## src/rtl/audio_buf_ctrl.sv

```systemverilog
// audio_buf_ctrl
//   Bridges the codec sample strobes and the SDRAM controller port.
//   While recording, each ADC sample is queued as one SDRAM write at the
//   next free address. While playing, each DAC request becomes one SDRAM
//   read. Playback stops at the last recorded sample. Only one SDRAM
//   transaction is outstanding at a time, and writes win over reads.
//
// Ports
//   clk50M, reset_n              clock (rising edge), synchronous active-low reset
//   record_en, play_en           level enables from key detect
//   sdr_waddr_set, sdr_raddr_set level: hold write / read side at address 0
//   adc_valid, adc_data          ADC sample strobe and data
//   dac_req                      DAC asks for its next sample
//   wr_req, wr_addr, wr_data     SDRAM write request, held until wr_ack
//   wr_ack                       SDRAM write accept
//   rd_req, rd_addr              SDRAM read request, held until rd_ack
//   rd_ack, rd_data              SDRAM read completion and data
//   dac_data, dac_valid          playback sample and its update strobe
//   rec_len                      number of samples recorded
//   full, play_done, xrun        sticky status flags
module audio_buf_ctrl #(
  parameter int                ADDR_W   = 22,
  parameter int                DATA_W   = 16,
  parameter logic [ADDR_W-1:0] MAX_ADDR = {ADDR_W{1'b1}}
) (
  input  logic              clk50M,
  input  logic              reset_n,
  input  logic              record_en,
  input  logic              play_en,
  input  logic              sdr_waddr_set,
  input  logic              sdr_raddr_set,
  input  logic              adc_valid,
  input  logic [DATA_W-1:0] adc_data,
  input  logic              dac_req,
  output logic              wr_req,
  output logic [ADDR_W-1:0] wr_addr,
  output logic [DATA_W-1:0] wr_data,
  input  logic              wr_ack,
  output logic              rd_req,
  output logic [ADDR_W-1:0] rd_addr,
  input  logic              rd_ack,
  input  logic [DATA_W-1:0] rd_data,
  output logic [DATA_W-1:0] dac_data,
  output logic              dac_valid,
  output logic [ADDR_W-1:0] rec_len,
  output logic              full,
  output logic              play_done,
  output logic              xrun
);

  typedef enum logic [1:0] {IDLE, WR, RD} state_t;

  state_t            state;
  logic [ADDR_W-1:0] waddr;
  logic [ADDR_W-1:0] raddr;
  logic [DATA_W-1:0] wr_hold;
  logic              wr_pend;
  logic              rd_pend;
  // Set while the in-flight transaction was orphaned by an address reset:
  // it still completes on the bus but must not touch pointers or outputs.
  logic              wr_ign;
  logic              rd_ign;

  logic              cap_hit;
  logic              play_hit;

  assign cap_hit  = adc_valid & record_en & ~full & ~sdr_waddr_set;
  assign play_hit = dac_req & play_en & ~sdr_raddr_set;

  // Write pointer advance that sticks at the last writable address.
  function automatic logic [ADDR_W-1:0] waddr_next(input logic [ADDR_W-1:0] a);
    return (a == MAX_ADDR) ? a : a + 1'b1;
  endfunction

  always_ff @(posedge clk50M) begin
    if (!reset_n) begin
      state     <= IDLE;
      waddr     <= '0;
      raddr     <= '0;
      wr_hold   <= '0;
      wr_pend   <= 1'b0;
      rd_pend   <= 1'b0;
      wr_ign    <= 1'b0;
      rd_ign    <= 1'b0;
      wr_req    <= 1'b0;
      wr_addr   <= '0;
      wr_data   <= '0;
      rd_req    <= 1'b0;
      rd_addr   <= '0;
      dac_data  <= '0;
      dac_valid <= 1'b0;
      rec_len   <= '0;
      full      <= 1'b0;
      play_done <= 1'b0;
      xrun      <= 1'b0;
    end else begin
      dac_valid <= 1'b0;

      // Sample capture: a second sample before the first is written is lost.
      if (cap_hit) begin
        if (wr_pend) begin
          xrun <= 1'b1;
        end else begin
          wr_hold <= adc_data;
          wr_pend <= 1'b1;
        end
      end

      // Playback request: at the end of the recording answer with silence.
      if (play_hit) begin
        if (rd_pend) begin
          xrun <= 1'b1;
        end else if (raddr == rec_len) begin
          dac_data  <= '0;
          dac_valid <= 1'b1;
          play_done <= 1'b1;
        end else begin
          rd_pend <= 1'b1;
        end
      end

      case (state)
        IDLE: begin
          if (wr_pend && !sdr_waddr_set) begin
            state   <= WR;
            wr_req  <= 1'b1;
            wr_addr <= waddr;
            wr_data <= wr_hold;
          end else if (rd_pend && !sdr_raddr_set) begin
            state   <= RD;
            rd_req  <= 1'b1;
            rd_addr <= raddr;
          end
        end
        WR: begin
          if (wr_ack) begin
            state  <= IDLE;
            wr_req <= 1'b0;
            wr_ign <= 1'b0;
            if (!wr_ign) begin
              wr_pend <= 1'b0;
              // rec_len wraps to 0 only when the whole address space is used.
              rec_len <= waddr + 1'b1;
              waddr   <= waddr_next(waddr);
              if (waddr == MAX_ADDR) full <= 1'b1;
            end
          end
        end
        RD: begin
          if (rd_ack) begin
            state  <= IDLE;
            rd_req <= 1'b0;
            rd_ign <= 1'b0;
            if (!rd_ign) begin
              rd_pend   <= 1'b0;
              dac_data  <= rd_data;
              dac_valid <= 1'b1;
              raddr     <= raddr + 1'b1;
            end
          end
        end
        default: state <= IDLE;
      endcase

      // Address resets override everything above in the same cycle.
      if (sdr_waddr_set) begin
        waddr   <= '0;
        rec_len <= '0;
        full    <= 1'b0;
        wr_pend <= 1'b0;
        xrun    <= 1'b0;
        if (state == WR && !wr_ack) wr_ign <= 1'b1;
      end
      if (sdr_raddr_set) begin
        raddr     <= '0;
        play_done <= 1'b0;
        rd_pend   <= 1'b0;
        xrun      <= 1'b0;
        dac_valid <= 1'b0;
        if (state == RD && !rd_ack) rd_ign <= 1'b1;
      end
    end
  end

endmodule

```

## config.mk

```make
export PLATFORM = ihp-sg13g2
export DESIGN_NAME = audio_buf_ctrl
export DESIGN_NICKNAME = d
export VERILOG_FILES = /design/src/rtl/audio_buf_ctrl.sv
export SDC_FILE = /design/constraint.sdc
export NUM_CORES = 1
export LEC_CHECK = 0
export ABC_AREA = 1
export BUFFER_PORTS_ARGS = -buffer_cell sg13g2_buf_2
export CORE_MARGIN = 17
export CORE_UTILIZATION = 41
export DETAILED_ROUTE_END_ITERATION = 16
export SKIP_LAST_GASP = 1
export SLEW_MARGIN = 20
export SYNTH_ARGS = -nofsm -noshare
export SYNTH_HDL_FRONTEND = slang
export SYNTH_SLANG_ARGS = --single-unit
```

## constraint.sdc

```tcl
create_clock -name clk50M -period 5.2 [get_ports clk50M]
set_input_delay 1.56 -clock clk50M [delete_from_list [all_inputs] [get_ports clk50M]]
set_output_delay 1.56 -clock clk50M [all_outputs]
set_load 0.02 [all_outputs]
```

Word-level counts from Yosys, hierarchy flattened
Cells that the tools add are included.
{"block": "word_totals", "register_bits": 170, "word_cells": 117}
{"block": "op_classes", "n_addsub": 2, "n_eq_ne": 10, "n_mux": 46, "bitwise": 15, "n_reduce_logical": 25}
{"operator": "16-bit two-way mux", "count": 6}
{"operator": "22-bit by 1-bit adder with 22-bit output (second input constant)", "count": 2}
{"operator": "1-bit two-way mux", "count": 33}
{"operator": "22-bit equality test", "count": 1}
{"operator": "22-bit equality test (second input constant)", "count": 1}
{"operator": "3-bit AND reduction", "count": 6}
{"operator": "4-bit AND reduction", "count": 3}
{"operator": "2-bit != test (second input constant)", "count": 5}
{"operator": "1-bit NOT", "count": 10}
{"operator": "2-bit two-way mux", "count": 4}
{"operator": "2-bit one-hot mux with 3 select lines", "count": 1}
{"operator": "1-bit AND", "count": 5}
{"operator": "1-bit logical AND", "count": 4}
{"operator": "1-bit zero test", "count": 4}
{"operator": "1-bit one-hot mux with 2 select lines", "count": 2}
{"operator": "2-bit AND reduction", "count": 2}
{"operator": "2-bit nonzero test", "count": 2}
{"operator": "2-bit OR reduction", "count": 2}
{"operator": "3-bit != test (second input constant)", "count": 1}
{"operator": "3-bit OR reduction", "count": 1}
{"operator": "2-bit by 1-bit equality test with 1-bit output (second input constant)", "count": 1}
{"operator": "2-bit equality test (second input constant)", "count": 1}
{"operator": "2-bit zero test", "count": 1}

Logic depth before layout (Yosys ltp)
Gate-level depths: netlist of the first run.
{"block": "depth", "ltp_word": 7, "depth_mapped": 17, "ltp_nobuf": 17}

Worst setup path after synthesis of the first run
OpenSTA, ideal clock, no wires.
{"block": "synth_path", "path_kind": "input-to-reg", "start": "input rd_ack", "end": "register raddr[21]", "setup_time_ns": 0.121, "t_arrival_ns": 2.853, "setup_slack_ns": 2.226, "path_stages": 11, "cell_sequence": "nand3_1 -> nor2_2 -> nand3_1 -> nor3_2 -> nand4_1 -> nor3_2 -> nand4_1 -> nor3_2 -> nand3_1 -> nand2_1 -> nor2b_1"}
{"block": "synth_via", "elab_chain_cells": 1}
{"element": "start: declaration", "line_no": "41", "source": "input logic rd_ack,"}
{"element": "3-bit AND reduction (no line)"}
{"element": "end signal: assignment", "line_no": "158", "source": "raddr <= raddr + 1'b1;"}
{"element": "end: declaration", "line_no": "55", "source": "logic [ADDR_W-1:0] raddr;"}
Every way passes these cells.
A chain may end at the register's enable or synchronous reset.

Worst setup path after layout of the first run
Ends and elaborated chain as after synthesis.

==> results of run 1 <==
==> placed cells by master (no fill, tap or decap) <==
master / netlist / layout
nor2b_1: 4 / 4
inv_1: 90 / 100
nand4_1: 12 / 12
buf_8: 2 / 33
nor3_1: 27 / 27
and2_1: 1 / 1
nand2b_1: 9 / 9
xor2_1: 10 / 10
nand3_1: 16 / 16
nor2_2: 7 / 7
dfrbpq_1: 170 / 170
buf_1: 42 / 55
nor2_1: 62 / 62
a21oi_1: 107 / 107
and3_1: 3 / 3
nor4_1: 1 / 1
a22oi_1: 20 / 20
inv_2: 1 / 1
a21oi_2: 18 / 18
nor3_2: 5 / 5
xnor2_1: 7 / 7
a221oi_1: 3 / 3
nand3b_1: 5 / 5
tiehi: 1 / 170
nand2_1: 65 / 65
buf_2: 0 / 145
nand2_2: 24 / 24
buf_16: 0 / 16
o21ai_1: 90 / 90
==> registers in the layout (all words and copies together), names as in the netlist <==
register / cells
rec_len: 22
rd_pend: 1
wr_pend: 1
wr_data: 16
rd_addr: 22
wr_hold: 16
play_done: 1
wr_ign: 1
full: 1
wr_req: 1
rd_req: 1
xrun: 1
state: 2
rd_ign: 1
dac_data: 16
raddr: 22
waddr: 22
dac_valid: 1
wr_addr: 22
==> report_power, final <==
part           switching, mW  internal (mW)  total, mW
clock network          0.423          0.918       1.34
registers            0.00548           1.80       1.80
logic                 0.0600         0.0265     0.0866
==> path summary, 6_finish.rpt <==
| check | depth (start not counted) | endpoint | slack (ns) |
|---|---|---|---|
| worst min register to register | 2 | wr_addr[14] | 0.28 |
| worst max register to register | 18 | waddr[1] | 2.83 |
| worst min-delay path | 2 | wr_addr[14] | 0.28 |
| worst max-delay path | 12 | raddr[21] | 2.09 |
==> logic make-up after synthesis <==
logic type | count (synthesis) | synth area share, %
xor gates and xnor gates | 17 | 1.78
other | 1 | 0.0524
DFF | 170 | 60.2
buffers and inverters | 135 | 6.13
and+or+nand+nor | 241 | 15.2
AOI/OAI and AO/OA | 238 | 16.7
==> cells in the mapped netlist <==
cell / number
a21oi_1: 107
a21oi_2: 18
a221oi_1: 3
a22oi_1: 20
and2_1: 1
and3_1: 3
buf_1: 42
buf_8: 2
dfrbpq_1: 170
inv_1: 90
inv_2: 1
nand2_1: 65
nand2_2: 24
nand2b_1: 9
nand3_1: 16
nand3b_1: 5
nand4_1: 12
nor2_1: 62
nor2_2: 7
nor2b_1: 4
nor3_1: 27
nor3_2: 5
nor4_1: 1
o21ai_1: 90
tiehi: 1
xnor2_1: 7
xor2_1: 10
==> worst min-delay path: stages (launching register included) <==
cell      delay, ns
dfrbpq_1       0.17
inv_1          0.03
a21oi_1        0.05
==> area by class of cell <==
class	instances	area share, %
timing repair buffer	200	9.53
clock buffer	49	8.36
tie	170	6.86
clock inverter	10	0.303
multi-input combinational	496	25.9
sequential	170	46.3
inverter	91	2.76
==> routing by layer <==
layer / up-vias / share of wire [%]
Metal1: 3421 / -
Metal2: 2718 / 53
Metal3: 66 / 45
Metal4: 0 / 1.3
Metal5: - / 0
==> per-stage QoR <==
| stage | setup WS (ns) | cells |
|---|---|---|
| final | 2.09 | 1186 |
| after global routing | 1.93 | 1186 |
| after CTS | 2.15 | 1186 |
| after detailed placement | 1.78 | 1127 |
| after global placement | 1.84 | 1127 |
| after floorplan | 2.23 | 971 |
==> qor.csv, run 1 <==
stage,metric,value,unit
sta,fmax,322,MHz
die,IO Pins,146,
final_layout,footprint of the multi-input gates,4660,sq um
global_route,largest net degree at the start of global routing,17,
synth,dominant cell type by area after synthesis,dfrbpq_1,
final_layout,final core occ,54.1,%
global_route,GRT Metal2 Usage,18.8,%
sta,final setup violation count,0,
sta,Final Critical Period,3.11,ns
synth,Post-Synthesis Cell Area,13800,sq um
synth,Syn Inst Count,802,
setup_path,Worst Path Arrival,3.36,ns
cts,clock-pin slew on the worst setup and hold paths,0.03,ns
min_path,Worst Hold Class,flop to flop,
synth,area share of the largest cell type after synthesis,60.2,%
setup_path,CP endpoint kind,flop,
drt,router iterations before antenna repair,4,
setup_path,kind of cell adding the most delay to the critical path,simple AND/OR/NAND/NOR gates,
die,die width,218,um
synth,yosys warns,1,
cts,cts-stage hold buffer count,0,
drt,post-route ant nets,0,
sta,max-fanout violation count,1,
sta,hold_ws,0.282,ns
setup_path,worst r2r src,waddr[1],
cts,Skew-Pair Late Insertion Delay,0.37,ns
drt,vias per inst,5.23,
final_layout,Reg area,8330,sq um
setup_path,crit-path cells,"buf_2, nand3_1, nor2_2, nand3_1, nor3_2, nand4_1, nor3_2, nand4_1, nor3_2, nand3_1, nand2_1, nor2b_1",
cts,CTS tree,done,
pwr,worst vdd ir,4.79,mV
pwr,Lkg Pwr,1040,nW
sta,Slew @ Worst Pin,0.387,ns
cts,CTS root buf,buf_8,
die,CORE AREA,33300,sq um
sta,max_slew headroom,84.5,%
drt,Post-route DRC,0,
global_route,Total GRT Usage,7.72,%
cts,post-CTS setup buffer count,0,
global_route,most used routing layer,Metal2,
synth,leading post-synthesis cells by cell area,"dfrbpq_1, a21oi_1, o21ai_1, inv_1, nand2_1",
setup_path,worst path required time,5.45,ns
setup_path,CP Class,input pin to flop,
cts,clock tree buffer depth,3,
cts,clk sinks,170,
setup_path,CP Launch Type,input pin,
pwr,total power,3.23,mW
final_layout,fraction of layout cells with a size suffix above 1,21.0,%
drt,WL Metal4,362,um
die,Initial Utilization,41.6,%
drt,DRT Wirelength,27000,um
setup_path,CP peak stage delay,0.24,ns
synth,Yosys reg bits,170,
sta,period utilization,59.8,%
global_route,first-pass GRT wire length,42800,um
drt,DRT iter0 DRCs,177,
global_route,initial antenna violation count,0,
cts,htree depth,5,
sta,Fin Clk Skew,0.00590,ns
placement,post-DP HPWL,21500,um
min_path,Worst Hold Launch,wr_addr[14],
cts,Num CTS Buffers,49,
placement,gpl congestion,0.533,
setup_path,CP Max Fanout,7,
status,status,finished with violations,
global_route,grt Metal4 use,0,%
die,# rows,48,
global_route,vias in the first global route,6622,
final_layout,synth-to-layout area growth,30.0,%
setup_path,CP startpoint,rd_ack,
global_route,Overflow after GRT,0,
sta,Final Hold Fails,0,
cts,post-cts sizing count,0,
flow_run,max_cap viols,0,
synth,syn avg cell area,17.3,sq um
sta,final setup TNS,0,ns
synth,Synth cell types,27,
pwr,pwr dens,180,nW/um^2
sta,unrepaired setup endpoints after global routing,false,
synth,post-synthesis sequential area ratio,60.2,%
final_layout,Final Cell Area,18000,sq um
sta,Slew Limit Fails,0,
drt,Metal3 routed WL,12300,um
final_layout,number of fill cells,1906,
drt,vias,6205,
die,die footprint,47400,sq um
status,failing checks,max-fanout violations,
die,Die Ht,218,um
drt,WL/cell,22.8,um
placement,Placed Area,16400,sq um
global_route,grt Metal3 use,12.7,%
final_layout,ANT cells,0,
drt,Metal2 WL,14400,um
final_layout,final net count,1220,
die,# Taps,0,
setup_path,Crit-path slowest cell,nand4_1,
placement,PortBufs,145,
setup_path,crit path buf inv count,1,
Note: power is estimated with default switching activity, not from simulation.
==> run 2: changes to the inputs <==
PLACE_DENSITY = 0.65   (was unset)
clock period = 2.81 ns   (was 5.2 ns; I/O delays follow)
==> run 2 against run 1 <==
Effect of this change:
- the flow still finishes with violations (max-fanout violations)
- final cell count up 0.67%
- via count up 0.35%
- clock skew down 0.0012 ns
- cell area grew 0.45%
- count of clock-buffer cells in the layout stayed put
- clock power rose by 85%
- wire length rose by 1.6%
- register-to-register slack got worse by 2.3 ns
- critical path depth is 5 higher
- die area is the same
- first-iteration DRC count is 25% higher
- total power increased by 85%
==> qor.csv, run 2 (synthesized netlist as in run 1, its figures left out) <==
stage,metric,value,unit,change
drt,vias per inst,5.22,,-0.32%
flow_run,max_cap viols,0,,unchanged
die,# Taps,0,,unchanged
setup_path,Crit-path slowest cell,buf_1,,
die,die width,218,um,unchanged
sta,final setup violation count,0,,unchanged
sta,unrepaired setup endpoints after global routing,false,,
sta,Final Critical Period,2.29,ns,
cts,Skew-Pair Late Insertion Delay,0.37,ns,about the same
setup_path,Worst Path Arrival,2.53,ns,-0.83 ns
cts,post-CTS setup buffer count,0,,unchanged
cts,htree depth,5,,unchanged
sta,Slew Limit Fails,0,,unchanged
final_layout,post-route insts no fill,1194,,+0.67%
drt,DRT Wirelength,27500,um,+1.6%
sta,Fin Clk Skew,0.00469,ns,-0.00121 ns
final_layout,fraction of layout cells with a size suffix above 1,21.3,%,+0.28 points
final_layout,most frequent cells in the layout,"dfrbpq_1, tiehi, buf_2",,
sta,hold_ws,0.283,ns,+0.00106 ns
sta,max_slew headroom,82.4,%,-2.2 points
setup_path,Most common cell on crit path,nand2_2,,
global_route,vias in the first global route,6552,,-1.1%
cts,Num CTS Buffers,49,,unchanged
setup_path,CP Max Fanout,8,,+1
drt,post-route ant nets,0,,unchanged
drt,Post-route DRC,0,,unchanged
final_layout,synth-to-layout area growth,30.6,%,
sta,worst setup margin,0.519,ns,-1.57 ns
placement,pre-CTS setup slack,0.199,ns,-1.58 ns
cts,clock tree buffer depth,3,,unchanged
sta,max-fanout violation count,1,,unchanged
sta,Final Hold Fails,0,,unchanged
placement,DP Cell Count,1135,,+0.71%
drt,Metal3 routed WL,12300,um,about the same
pwr,Lkg Pwr,1040,nW,about the same
setup_path,CP Class,flop to flop,,
pwr,total power,5.98,mW,+85%
cts,cts-stage hold buffer count,0,,unchanged
setup_path,CP Launch Type,flop,,
setup_path,CP endpoint kind,flop,,
final_layout,ANT cells,0,,unchanged
setup_path,crit-path cells,"nand2_2, nor2_2, nand2_2, nor2_2, nand2_2, nor2_2, nand2_2, nor2_2, nand3_1, nor2_2, nand2_2, nor3_2, nand4_1, nand2_2, buf_1, nand2_2, a21oi_2",,
die,# rows,48,,unchanged
cts,post-cts sizing count,0,,unchanged
sta,final setup TNS,0,ns,unchanged
drt,WL Metal4,267,um,-26%
drt,router iterations before antenna repair,4,,unchanged
die,die footprint,47400,sq um,unchanged
drt,vias,6227,,+0.35%
global_route,largest net degree at the start of global routing,17,,unchanged
setup_path,CP peak stage delay,0.26,ns,+0.02 ns
pwr,pwr dens,331,nW/um^2,+84%
placement,PortBufs,145,,unchanged
global_route,Overflow after GRT,0,,unchanged
placement,gpl congestion,0.530,,-0.53%
die,Initial Utilization,41.6,%,unchanged
cts,clock-pin slew on the worst setup and hold paths,0.03,ns,about the same
cts,clk sinks,170,,unchanged
drt,DRT iter0 DRCs,222,,+25%
cts,CTS root buf,buf_8,,
status,status,finished with violations,,
die,CORE AREA,33300,sq um,unchanged
drt,WL/cell,23.0,um,+0.92%
min_path,Worst Hold Class,flop to flop,,
global_route,first-pass GRT wire length,42800,um,about the same
pwr,worst vdd ir,40.2,mV,+740%
status,failing checks,max-fanout violations,,
sta,fmax,436,MHz,
setup_path,Reg2Reg Setup Slack,0.52,ns,-2.31 ns
global_route,Total GRT Usage,7.78,%,+0.063 points
sta,period utilization,81.5,%,
placement,post-DP HPWL,21800,um,+1.5%
drt,Metal2 WL,14900,um,+3.7%
die,IO Pins,146,,unchanged
global_route,initial antenna violation count,0,,unchanged
sta,Slew @ Worst Pin,0.442,ns,+0.0546 ns
cts,CTS tree,done,,
die,Die Ht,218,um,unchanged
final_layout,final net count,1228,,+0.66%
setup_path,worst path required time,3.05,ns,-2.40 ns
## run 2: changes by cell type in the layout (fill, tap and decap cells not counted), sizes merged
cell  before  now
buf      249  257
## run 2: power breakdown
| part | switching, mW | total [mW] | internal (mW) |
|---|---|---|---|
| combinational | 0.113 | 0.164 | 0.0509 |
| clock | 0.782 | 2.48 | 1.70 |
| sequential | 0.00985 | 3.34 | 3.33 |
| total | 0.905 | 5.98 | 5.08 |
## run 2: per-stage QoR
step           instance area, sq um  utilization, %
4_1_cts                       18100            54.3
6_report                      18100            54.3
3_5_place_dp                  16500            49.6
2_1_floorplan                 15100               -
3_3_place_gp                  16500            49.6
5_1_grt                       18100            54.3
## run 2: critical path, delay by kind of cell, from the launching register on
family | cells | cell delay, ns
and+or+nand+nor | 15 | 1.59
buffers and inverters | 1 | 0.26
AOI/OAI and AO/OA | 1 | 0.07
DFF | 1 | 0.22
## run 2: per-layer routing
layer   global-route usage, %  up-vias
Metal5                      0        -
Metal4                      0        2
Metal3                   12.6       51
Metal2                   19.2     2730
Metal1                      -     3444
## run 2: layout make-up
type | instances | area [sq um]
clock inverters | 10 | 54.4
flip-flops and latches | 170 | 8330
multi-input cells | 496 | 4660
tie cells | 170 | 1230
repair buffers | 208 | 1800
inverters | 91 | 497
clock buffers | 49 | 1500
fillers | 1894 | 15200
## run 2: final timing paths
check,endpoint,from,cells after the start
min,wr_addr[18],wr_addr[18],2
min reg2reg,wr_addr[18],wr_addr[18],2
max reg2reg,waddr[17],waddr[1],17
max,waddr[17],waddr[1],17
==> run 3: changes to the inputs <==
clock period = 2 ns   (was 2.81 ns; I/O delays follow)
==> run 3 against run 2 <==
Effect of this change:
- the flow still finishes with violations (max-fanout violations)
- sequential power increased by 40%
- cell area up 1.9%
- non-clock buffer count increased by 37
- sequential share of layout area is 0.83 points lower
- combinational power increased by 44%
- die area is the same
- flip-flop and latch count unchanged
- register-to-register slack worse by 0.40 ns
- global-route usage is essentially flat
- via count increased by 2.0%
- critical path depth is the same
- wire length up 1.3%
- critical path type unchanged
==> qor.csv, run 3 (synthesized netlist as in run 1, its figures left out) <==
stage,metric,value,unit,change
sta,final setup TNS,0,ns,unchanged
cts,CTS tree,done,,
cts,Num CTS Buffers,49,,unchanged
drt,post-route ant nets,0,,unchanged
drt,vias per inst,5.16,,-1.0%
cts,clk sinks,170,,unchanged
min_path,Worst Hold Class,flop to flop,,
global_route,vias in the first global route,6717,,+2.5%
die,die width,218,um,unchanged
sta,Fin Clk Skew,0.00833,ns,+0.00364 ns
die,# rows,48,,unchanged
drt,DRT Wirelength,27800,um,+1.3%
global_route,largest net degree at the start of global routing,17,,unchanged
die,CORE AREA,33300,sq um,unchanged
drt,WL/cell,22.6,um,-1.7%
sta,max-fanout violation count,1,,unchanged
setup_path,Most common cell on crit path,nand2_2,,
sta,Slew @ Worst Pin,0.364,ns,-0.0777 ns
sta,Final Hold Fails,0,,unchanged
global_route,first-pass GRT wire length,43400,um,+1.3%
setup_path,Worst Path Arrival,2.11,ns,-0.42 ns
global_route,Total GRT Usage,7.80,%,+0.014 points
die,# Taps,0,,unchanged
setup_path,CP endpoint kind,flop,,
status,failing checks,max-fanout violations,,
cts,clock-pin slew on the worst setup and hold paths,0.03,ns,about the same
sta,hold_ws,0.282,ns,-0.000936 ns
cts,cts-stage hold buffer count,0,,unchanged
setup_path,Crit-path slowest cell,dfrbpq_2,,
setup_path,CP Launch Type,flop,,
final_layout,most frequent cells in the layout,"tiehi, dfrbpq_1, buf_2",,
global_route,initial antenna violation count,0,,unchanged
drt,vias,6354,,+2.0%
pwr,Lkg Pwr,1030,nW,-1.0%
status,status,finished with violations,,
pwr,worst vdd ir,51.1,mV,+27%
setup_path,kind of cell adding the most delay to the critical path,simple AND/OR/NAND/NOR gates,,
die,die footprint,47400,sq um,unchanged
final_layout,fraction of layout cells with a size suffix above 1,21.9,%,+0.58 points
pwr,pwr dens,458,nW/um^2,+38%
placement,gpl congestion,0.540,,+2.0%
die,Initial Utilization,41.6,%,unchanged
sta,fmax,533,MHz,+22%
placement,PortBufs,145,,unchanged
drt,DRT iter0 DRCs,263,,+18%
global_route,Overflow after GRT,0,,unchanged
flow_run,max_cap viols,0,,unchanged
drt,Post-route DRC,0,,unchanged
setup_path,CP Max Fanout,6,,-2
sta,Slew Limit Fails,0,,unchanged
setup_path,crit-path cells,"nand2_2, nor2_2, nand2_2, nor2_2, nand2_2, nor2_2, nand2_2, nor2_2, nand3_1, nor2_2, nand2_2, nor3_2, nand4_1, nand2_2, buf_2, nand2_2, a21oi_2",,
sta,Final Critical Period,1.88,ns,-0.414 ns
cts,Skew-Pair Late Insertion Delay,0.37,ns,about the same
final_layout,synth-to-layout area growth,33.0,%,
die,Die Ht,218,um,unchanged
final_layout,ANT cells,0,,unchanged
setup_path,Reg2Reg Setup Slack,0.12,ns,-0.40 ns
cts,htree depth,5,,unchanged
final_layout,"most common cell after layout, fill and taps aside",tiehi,,
setup_path,CP Class,flop to flop,,
sta,max_slew headroom,85.5,%,+3.1 points
sta,period utilization,93.8,%,+12 points
setup_path,crit path buf inv count,1,,unchanged
sta,final setup violation count,0,,unchanged
setup_path,worst path required time,2.24,ns,-0.81 ns
setup_path,CP peak stage delay,0.20,ns,-0.06 ns
cts,CTS root buf,buf_8,,
cts,clock tree buffer depth,3,,unchanged
placement,post-DP HPWL,22000,um,+0.81%
final_layout,final net count,1265,,+3.0%
die,IO Pins,146,,unchanged
drt,router iterations before antenna repair,4,,unchanged
[run 3: timing repair]
item | 4_1_cts | 5_1_grt
hold endpoints to repair | 0 | 0
setup endpoints to repair | 0 | 26
setup buffers | 0 | 9
resized for setup | 0 | 8
[run 3: worst paths after layout]
kind / to / start / cells past startpoint
max reg2reg: waddr[0] / waddr[1] / 17
min: wr_addr[13] / wr_addr[13] / 2
min reg2reg: wr_addr[13] / wr_addr[13] / 2
max: waddr[0] / waddr[1] / 17
[run 3: area by class of cell]
class	instances	area, sq um
fill	1865	14900
sequential	170	8330
multi-input combinational	496	4660
timing repair buffer	245	2120
clock buffer	49	1500
tie	170	1230
inverter	91	499
clock inverter	10	54.4
[run 3: power by group]
part,total (mW),internal (mW),switching (mW)
Sequential,4.69,4.67,0.0143
Combinational,0.236,0.0768,0.159
Clock,3.50,2.39,1.11
[run 3: tightest hold or removal path: cells and delay by family (launching register included)]
kind            cells  cell delay (ns)
flops               1             0.17
compound gates      1             0.05
buf+inv             1             0.03
[run 3: through the flow]
step,utilization (%),setup WS (ns),area (sq um),total power [mW],cells
finish,55.3,0.123,18400,8.42,1231
global route,55.3,-0.0311,18400,8.66,1231
CTS,55.1,0.0512,18300,8.47,1222
detailed placement,50.4,-0.0711,16800,4.96,1163
global placement,50.4,-0.0691,16800,4.96,1163
floorplan,-,-0.0135,15100,4.86,971
[run 3: layer usage]
metal / GRT usage [%] / routed length [um] / part of all wire [%] / vias to the layer above
Metal1: - / - / - / 3518
Metal3: 12.6 / 12300 / 44 / 66
Metal4: 0.0649 / 429 / 1.5 / 0
Metal5: 0 / 0 / 0 / -
Metal2: 19.2 / 15100 / 54 / 2770
